<file path="src/rtl/fht_but_r2.sv">
// fht_but_r2: radix-2 "two-dot" butterfly for the fast Hartley transform.
// Stage 1 forms p = cos*x1 + sin*x2 exactly. Stage 2 adds and subtracts p
// against x0 (supplied one cycle later), then halves with round-half-up.
// Optional build macro FHT_BUT_SAT_EN: clamp out-of-range results instead
// of wrapping them to D_BIT bits.
module fht_but_r2 #(
  parameter int D_BIT = 17,
  parameter int W_BIT = 12
) (
  input  logic                    iCLK,
  input  logic                    iRESET,
  input  logic signed [D_BIT-1:0] iX_0,
  input  logic signed [D_BIT-1:0] iX_1,
  input  logic signed [D_BIT-1:0] iX_2,
  input  logic signed [W_BIT-1:0] iSIN,
  input  logic signed [W_BIT-1:0] iCOS,
  output logic signed [D_BIT-1:0] oY_0,
  output logic signed [D_BIT-1:0] oY_1
);

  localparam int MW = D_BIT + W_BIT;
  localparam int PW = MW + 1;
  localparam int AW = MW + 2;

  // Adding half of 2^W_BIT before the arithmetic shift gives round-half-up.
  localparam logic signed [AW-1:0] ROUND_HALF =
    {{(AW-W_BIT){1'b0}}, 1'b1, {(W_BIT-1){1'b0}}};

`ifdef FHT_BUT_SAT_EN
  localparam logic signed [AW-1:0] Y_MAX = {{(AW-D_BIT+1){1'b0}}, {(D_BIT-1){1'b1}}};
  localparam logic signed [AW-1:0] Y_MIN = {{(AW-D_BIT+1){1'b1}}, {(D_BIT-1){1'b0}}};

  function automatic logic signed [D_BIT-1:0] narrow(input logic signed [AW-1:0] v);
    if (v > Y_MAX) begin
      narrow = Y_MAX[D_BIT-1:0];
    end else if (v < Y_MIN) begin
      narrow = Y_MIN[D_BIT-1:0];
    end else begin
      narrow = v[D_BIT-1:0];
    end
  endfunction
`endif

  logic signed [MW-1:0]    prodCos;
  logic signed [MW-1:0]    prodSin;
  logic signed [PW-1:0]    p_d;
  logic signed [PW-1:0]    p_q;
  logic signed [AW-1:0]    x0Ext;
  logic signed [AW-1:0]    pExt;
  logic signed [AW-1:0]    sum0;
  logic signed [AW-1:0]    sum1;
  logic signed [D_BIT-1:0] y0_d;
  logic signed [D_BIT-1:0] y1_d;
  logic signed [D_BIT-1:0] y0_q;
  logic signed [D_BIT-1:0] y1_q;

  // Stage 1: full-precision rotation products and their sum, no truncation.
  always_comb begin
    prodCos = $signed({{W_BIT{iX_1[D_BIT-1]}}, iX_1}) *
              $signed({{D_BIT{iCOS[W_BIT-1]}}, iCOS});
    prodSin = $signed({{W_BIT{iX_2[D_BIT-1]}}, iX_2}) *
              $signed({{D_BIT{iSIN[W_BIT-1]}}, iSIN});
    p_d     = $signed({prodCos[MW-1], prodCos}) + $signed({prodSin[MW-1], prodSin});
  end

  // Stage 1 register holding the exact rotated term.
  always_ff @(posedge iCLK or negedge iRESET) begin
    if (!iRESET) begin
      p_q <= '0;
    end else begin
      p_q <= p_d;
    end
  end

  // Stage 2: align x0 to p's scale, add/subtract, round and narrow.
  always_comb begin
    x0Ext = $signed({{3{iX_0[D_BIT-1]}}, iX_0, {(W_BIT-1){1'b0}}});
    pExt  = $signed({p_q[PW-1], p_q});
    sum0  = x0Ext + pExt + ROUND_HALF;
    sum1  = x0Ext - pExt + ROUND_HALF;
`ifdef FHT_BUT_SAT_EN
    y0_d  = narrow(sum0 >>> W_BIT);
    y1_d  = narrow(sum1 >>> W_BIT);
`else
    y0_d  = D_BIT'(sum0 >>> W_BIT);
    y1_d  = D_BIT'(sum1 >>> W_BIT);
`endif
  end

  // Output registers for the sum and difference results.
  always_ff @(posedge iCLK or negedge iRESET) begin
    if (!iRESET) begin
      y0_q <= '0;
      y1_q <= '0;
    end else begin
      y0_q <= y0_d;
      y1_q <= y1_d;
    end
  end

  assign oY_0 = y0_q;
  assign oY_1 = y1_q;

endmodule

</file>
<file path="config.mk">
export PLATFORM = ihp-sg13g2
export DESIGN_NAME = fht_but_r2
export DESIGN_NICKNAME = d
export VERILOG_FILES = /design/src/rtl/fht_but_r2.sv
export SDC_FILE = /design/constraint.sdc
export NUM_CORES = 1
export LEC_CHECK = 0
export BUFFER_PORTS_ARGS = -buffer_cell sg13g2_buf_4
export CAP_MARGIN = 30
export CORE_AREA = 25 25 379 382
export DETAILED_ROUTE_END_ITERATION = 6
export DIE_AREA = 0 0 404 407
export PLACE_DENSITY = 0.5
export SLEW_MARGIN = 25
export SYNTH_ARGS = -nofsm -noshare
export SYNTH_HDL_FRONTEND = slang
export SYNTH_SLANG_ARGS = --single-unit
</file>
<file path="constraint.sdc">
create_clock -name iCLK -period 7.11 [get_ports iCLK]
set_input_delay 1.7775 -clock iCLK [delete_from_list [all_inputs] [get_ports iCLK]]
set_output_delay 1.7775 -clock iCLK [all_outputs]
set_load 0.02 [all_outputs]
</file>
# [Yosys cells after proc, flatten, opt, wreduce, memory -nomap -nowiden]
# Cells that the tools add are included.
[totals] ff_bits=63 in_bits=77 word_cells=10
[op_classes] add_sub_neg=5 multipliers=2
[op_table] operator="adder 29 x 13 -> 29 bit, second input constant" count=2
[op_table] operator="multiplier 17 x 12 -> 29 bit" count=2
[op_table] operator="adder 28 x 29 -> 29 bit" count=1
[op_table] operator="adder 29 bit" count=1
[op_table] operator="subtractor 28 x 29 -> 29 bit" count=1

# [Longest topological paths before layout]
# Gate-level depths: netlist of run 1.
[depth] word_depth=2 mapped_depth=41 mapped_depth_nobuf=30

# [Worst setup path after synthesis of run 1]
# No wires, ideal clock.
[synth_timing] kind="input -> register" start="in iX_2[9]" end="reg p_q[28]" arrival_time_ps=5804 setup_slack_ps=1176 path_stages=37 path_buffers=7 path_cell_list="buf_2 > buf_4 > nand2_1 > o21ai_1 > xor2_1 > xor2_1 > nand3_1 > buf_2 > a21oi_2 > xor2_1 > xnor2_1 > xnor2_1 > xnor2_1 > o21ai_1 > xor2_1 > xor2_1 > buf_4 > nor2_1 > nor3_1 > a221oi_1 > buf_2 > a221oi_1 > buf_4 > nand3_1 > o21ai_1 > a22oi_1 > a221oi_1 > nand2b_2 > a221oi_1 > nor2_2 > a21oi_2 > o21ai_1 > buf_4 > nand2_2 > a21o_1 > a221oi_1 > xnor2_1"
[synth_between] elab_chain_cells=2
[synth_rtl] element="from (decl)" line_no="14" source="input logic signed [D_BIT-1:0] iX_2,"
[synth_rtl] element="multiplier 17 x 12 -> 29 bit" line_no="61" source="prodSin = $signed({{W_BIT{iX_2[D_BIT-1]}}, iX_2}) *"
[synth_rtl] element="adder 29 bit" line_no="63" source="p_d = $signed({prodCos[MW-1], prodCos}) + $signed({prodSin[MW-1], prodSin});"
[synth_rtl] element="net p_d[28]" line_no="46" source="logic signed [PW-1:0] p_d;"
[synth_rtl] element="to (signal assigned)" line_no="71" source="p_q <= p_d;"
[synth_rtl] element="to (decl)" line_no="47" source="logic signed [PW-1:0] p_q;"
# The timed path passes the listed nets, and every way through them passes these cells.

# [Final worst setup path of run 1]
[layout_timing] start="in iX_2[2]" end="reg p_q[28]"
# The elaborated chain is that of the path after synthesis.

==> flow_summary.json, run 1 <==
{
  "status": "finished, violations left",
  "failed_checks": "max-fanout violations",
  "hold_violations": 0,
  "vias_per_cell": 6.052,
  "wl_metal4_um": 1150,
  "syn2layout_area_growth_pct": 0.07088,
  "drv_fanout": 1,
  "cts_made_buffers": 17,
  "dp_hpwl_um": 82080,
  "finalSetupViolCount": 0,
  "drc_errors": 0,
  "min_path_cells": 1,
  "die_h_um": 407,
  "yosys_warnings": 1,
  "clk_pin_slew_ns": 0.02,
  "routed.top_layer": "Metal4",
  "whs_ns": 0.2944,
  "cts_max_level": 4,
  "first_global_vias": 24090,
  "core-area_sq_um": 125500,
  "fin_nets": 4066,
  "ant_nets": 0,
  "syn_area_sq_um": 43570,
  "worst_slew_pin_slew_ns": 0.4214,
  "period_share": 0.9270,
  "clock_sinks": 63,
  "fin_area_sq_um": 43600,
  "ys_top_cells_by_area": "xnor2_1 22%, nand2_1 11%, o21ai_1 8.4%, xor2_1 7.2%, dfrbpq_1 7.1%",
  "synthesis.nets": 4096,
  "routed_wl_um": 93820,
  "initial_core_util": 0.3471,
  "slowest_delay_ns": 0.28,
  "path_class": "input port to register",
  "multi_input_area_sq_um": 35920,
  "antenna_found_initial": 0,
  "drive_above_1_share": 0.04313,
  "fmax_ghz": 0.1517,
  "clk_latency_ns": 0.22,
  "synth_flop_cell": "dfrbpq_1",
  "ff_latch_area_sq_um": 3086,
  "num_antenna_cells": 0,
  "place_congestion": 0.4751,
  "ys_seq_elements": 63,
  "clock_path_buffers": 2,
  "wl_metal2_um": 45950,
  "min_path_type": "register to register",
  "period_minus_slack_ns": 6.591,
  "syn_inst": 4019,
  "wl_metal3_um": 46720,
  "syn_area_per_cell_sq_um": 10.84,
  "cts_tree": "built",
  "final_cells": 3988,
  "relSlewSlack": 0.8319,
  "final_util": 0.3474,
  "grt_max_degree": 17,
  "grt_usage": 0.07257,
  "dieWidth_um": 404,
  "place_area_sq_um": 42780,
  "drv_slew": 0,
  "cp-start-kind": "input port",
  "cp_max_fo": 8,
  "grt_pass1_wl_um": 146800,
  "fillers": 8708,
  "cp.required_ns": 7.20,
  "dieArea_sq_um": 164400,
  "pin_count": 111,
  "io_buffers": 110,
  "drt-initial-drc-count": 891,
  "crit_path_top_delay_cell": "xor2_1",
  "crit_path_end_kind": "register",
  "grt.overflow.total": 0,
  "cap_violations": 0,
  "r2r_cells": 30,
  "wl_per_cell_um": 23.53,
  "route.vias.total": 24140,
  "synth_cell_type_count": 37,
  "hold_buffers": 0,
  "dr.pass1.iters": 4,
  "arrival_ns": 6.68,
  "synth_area_leader_cell": "xnor2_1",
  "seq_area_frac_synth": 0.07084,
  "n_tap_cell": 0,
  "rows": 94,
  "finalClockSkew_ns": 0.008963,
  "dp.cells": 3966,
  "cts.root.buffer_cell": "buf_16",
  "yosysTopAreaCellShare": 0.2232
}
## state kept, by name (all words and copies together) (netlist names)
register	count
p_q	29
oY_0	17
oY_1	17
## path summary, 6_finish.rpt
path	startpoint	endpoint	slack (ns)
setup reg to reg	p_q[11]	oY_0[16]	3.26
hold / removal	p_q[28]	oY_0[16]	0.29
max in group asynchronous	iRESET	p_q[15]	4.62
hold reg to reg	p_q[28]	oY_0[16]	0.29
setup / recovery	iX_2[2]	p_q[28]	0.52
min in group asynchronous	iRESET	p_q[28]	1.77
## repair_timing
item / CTS / global route
gates resized for setup: 0 / 1
setup buffers: 0 / 4
setup endpoints to repair: 0 / 1
endpoints found under the hold margin: 0 / 0
## stage by stage
step	TNS [ns]	setup WS [ns]
final	0	0.5192
after global routing	-0.005076	-0.005076
after CTS	0	0.3685
after detailed placement	0	0.1267
after global placement	0	0.1873
after floorplan	0	1.176
## area by class of cell
class / count / area share
clock buffer: 17 / 0.01768
clock inverter: 1 / 0.0001248
inverter: 105 / 0.01311
multi-input combinational: 3471 / 0.8238
sequential: 63 / 0.07078
timing repair buffer: 331 / 0.07448
## worst max-delay path: cells and delay by family
kind / cells / cell delay (ns)
xor+xnor: 6 / 1.03
simple gates: 9 / 1.21
compound gates: 15 / 2.15
buf+inv: 4 / 0.52
## cell usage after synthesis (all sizes together) (21+ instances only)
| master | count |
|---|---|
| xor2 | 217 |
| dfrbpq | 63 |
| a221oi | 42 |
| nand2b | 104 |
| a21o | 106 |
| o21ai | 402 |
| nor4 | 22 |
| or2 | 99 |
| a22oi | 82 |
| nor2b | 74 |
| a21oi | 273 |
| nor2 | 303 |
| nand4 | 70 |
| nand2 | 697 |
| and2 | 97 |
| xnor2 | 670 |
| nor3 | 55 |
| or3 | 21 |
| buf | 380 |
| inv | 105 |
| nand3 | 86 |
## layout by cell type, fill, tap and decap left out, types with 73 or more instances in the layout
| cell | n |
|---|---|
| buf_1 | 204 |
| nor2b_1 | 73 |
| and2_1 | 97 |
| xnor2_1 | 670 |
| nand3_1 | 86 |
| buf_4 | 113 |
| xor2_1 | 217 |
| a22oi_1 | 82 |
| nor2_1 | 300 |
| nand2_1 | 689 |
| inv_1 | 106 |
| nand2b_1 | 103 |
| a21o_1 | 106 |
| a21oi_1 | 264 |
| o21ai_1 | 402 |
| or2_1 | 99 |
## logic make-up after synthesis
group	share of synthesized area
AND/OR/NAND/NOR	0.3177
AO/OA/AOI/OAI	0.2069
buffers and inverters	0.1049
multiplexers	0.004164
flip-flops	0.07084
XOR/XNOR	0.2955
## routing by layer
metal,vias up,GRT usage
Metal3,205,0.1330
Metal2,10820,0.1592
Metal1,13110,-
Metal4,0,0
Metal5,-,0
Power of run 1 is not shown: default switching activity piles up to over one toggle a cycle in this logic, so the estimate is an artifact.
==> run 2, diff against run 1 <==
--- a/config.mk
+++ b/config.mk
@@ -7,9 +7,9 @@
 export LEC_CHECK = 0
 export BUFFER_PORTS_ARGS = -buffer_cell sg13g2_buf_4
 export CAP_MARGIN = 30
-export CORE_AREA = 25 25 379 382
+export CORE_AREA = 18 18 372 375
 export DETAILED_ROUTE_END_ITERATION = 6
-export DIE_AREA = 0 0 404 407
+export DIE_AREA = 0 0 390 393
 export PLACE_DENSITY = 0.5
 export SLEW_MARGIN = 25
 export SYNTH_ARGS = -nofsm -noshare
==> run 2 against run 1 <==
The run still ends with max-fanout violations unresolved; routed wire length decreased by 0.95%; non-clock buffer count increased by 17; die area decreased by 6.8%; hold slack improved by 0.0013 ns; final area increased by 0.28%; critical endpoint unchanged; maximum frequency decreased by 0.18%.
==> flow_summary.json, run 2 (synthesized netlist as in run 1, its figures left out) <==
{
  "status": "finished, violations left",
  "failed_checks": "max-fanout violations",
  "grt_pass1_wl_um": 145100,
  "ant_nets": 0,
  "layout_commonest_cell": "nand2_1",
  "route.vias.total": 24190,
  "final_util": 0.3479,
  "cts_tree": "built",
  "top_register": "p_q",
  "whs_ns": 0.2957,
  "grt_util_metal4": 0.0001371,
  "antenna_found_initial": 0,
  "first_global_vias": 23900,
  "core-area_sq_um": 125700,
  "drive_above_1_share": 0.04419,
  "hold_violations": 0,
  "cp.required_ns": 7.20,
  "dr.pass1.iters": 4,
  "pin_count": 111,
  "place_congestion": 0.4787,
  "worst_slew_pin_slew_ns": 0.3872,
  "rows": 94,
  "slowest_delay_ns": 0.23,
  "cts.root.buffer_cell": "buf_16",
  "r2r_cells": 30,
  "clock_sinks": 63,
  "use_metal2": 0.1673,
  "dieArea_sq_um": 153300,
  "die_h_um": 393,
  "grt_usage": 0.07701,
  "num_antenna_cells": 0,
  "rrSetupSlack_ns": 3.24,
  "cp-start-kind": "input port",
  "grt-busiest-layer": "Metal2",
  "fillers": 8707,
  "use_metal3": 0.1424,
  "layout_common_cells": "689 x nand2_1, 670 x xnor2_1, 402 x o21ai_1",
  "grt_max_degree": 17,
  "cts_made_buffers": 17,
  "syn2layout_area_growth_pct": 0.3497,
  "clk_latency_ns": 0.23,
  "drv_slew": 0,
  "dp_hpwl_um": 81230,
  "io_buffers": 110,
  "relSlewSlack": 0.8456,
  "routed_wl_um": 92930,
  "fmax_ghz": 0.1514,
  "period_minus_slack_ns": 6.603,
  "period_share": 0.9287,
  "ff_latch_area_sq_um": 3086,
  "drc_errors": 0,
  "vias_per_cell": 6.039,
  "largest_reg_flops": 29,
  "path_class": "input port to register",
  "dieWidth_um": 390,
  "fin_nets": 4083,
  "min_path_type": "register to register",
  "drt-initial-drc-count": 1127,
  "finalSetupViolCount": 0,
  "cts_max_level": 4,
  "cp_max_fo": 8,
  "n_tap_cell": 0,
  "clock_path_buffers": 2,
  "cap_violations": 0,
  "setup_tns_ns": 0,
  "crit_path_end_kind": "register",
  "arrival_ns": 6.69,
  "grt.overflow.total": 0,
  "wl_per_cell_um": 23.20,
  "multi_input_area_sq_um": 35920,
  "drv_fanout": 1,
  "initial_core_util": 0.3466,
  "clk_pin_slew_ns": 0.02,
  "crit_path_top_delay_cell": "o21ai_1",
  "min_path_cells": 1,
  "finalClockSkew_ns": 0.01508
}
## run 2: changes by cell type in the layout (fill, tap and decap cells not counted), sizes merged
cell	previous run	this run
buf	348	365
## run 2: final cells by class
type                       instances  area share
sequential                        63     0.07058
clock inverter                     1   0.0001245
clock buffer                      17     0.01764
inverter                         105     0.01307
timing repair buffer             348     0.07706
multi-input combinational       3471      0.8215
## run 2: final timing paths
path                              start        to
worst min register to register  p_q[28]  oY_0[16]
worst min-delay path            p_q[28]  oY_0[16]
min in group asynchronous        iRESET  oY_1[16]
max in group asynchronous        iRESET    p_q[6]
worst max-delay path            iSIN[4]   p_q[28]
worst max register to register  p_q[11]  oY_0[16]
## run 2: per-stage QoR
step	instances	setup slack, ns	cell area (sq um)
2_1_floorplan	4019	1.176	43570
3_3_place_gp	3971	0.1115	42810
3_5_place_dp	3971	0.02327	42810
4_1_cts	3989	0.2457	43590
5_1_grt	4005	-0.01900	43730
6_report	4005	0.5070	43730
## run 2: worst max-delay path: cells and delay by family
| kind | cells | cell delay (ns) |
|---|---|---|
| AOI/OAI and AO/OA | 18 | 2.30 |
| xor gates and xnor gates | 5 | 0.85 |
| buffers and inverters | 8 | 1.00 |
| and+or+nand+nor | 6 | 0.76 |
## run 2: routing by layer
metal / vias up / wire [um]
Metal4: 2 / 1143
Metal1: 13150 / -
Metal5: - / 16
Metal2: 10820 / 45030
Metal3: 224 / 46740
## run 2: repair_timing
action                     4_1_cts  5_1_grt
setup buffers                    0       16
setup endpoints to repair        0        2
resized for setup                0        1
hold buffers                     0        0
Power of run 2 is left out for the same reason.
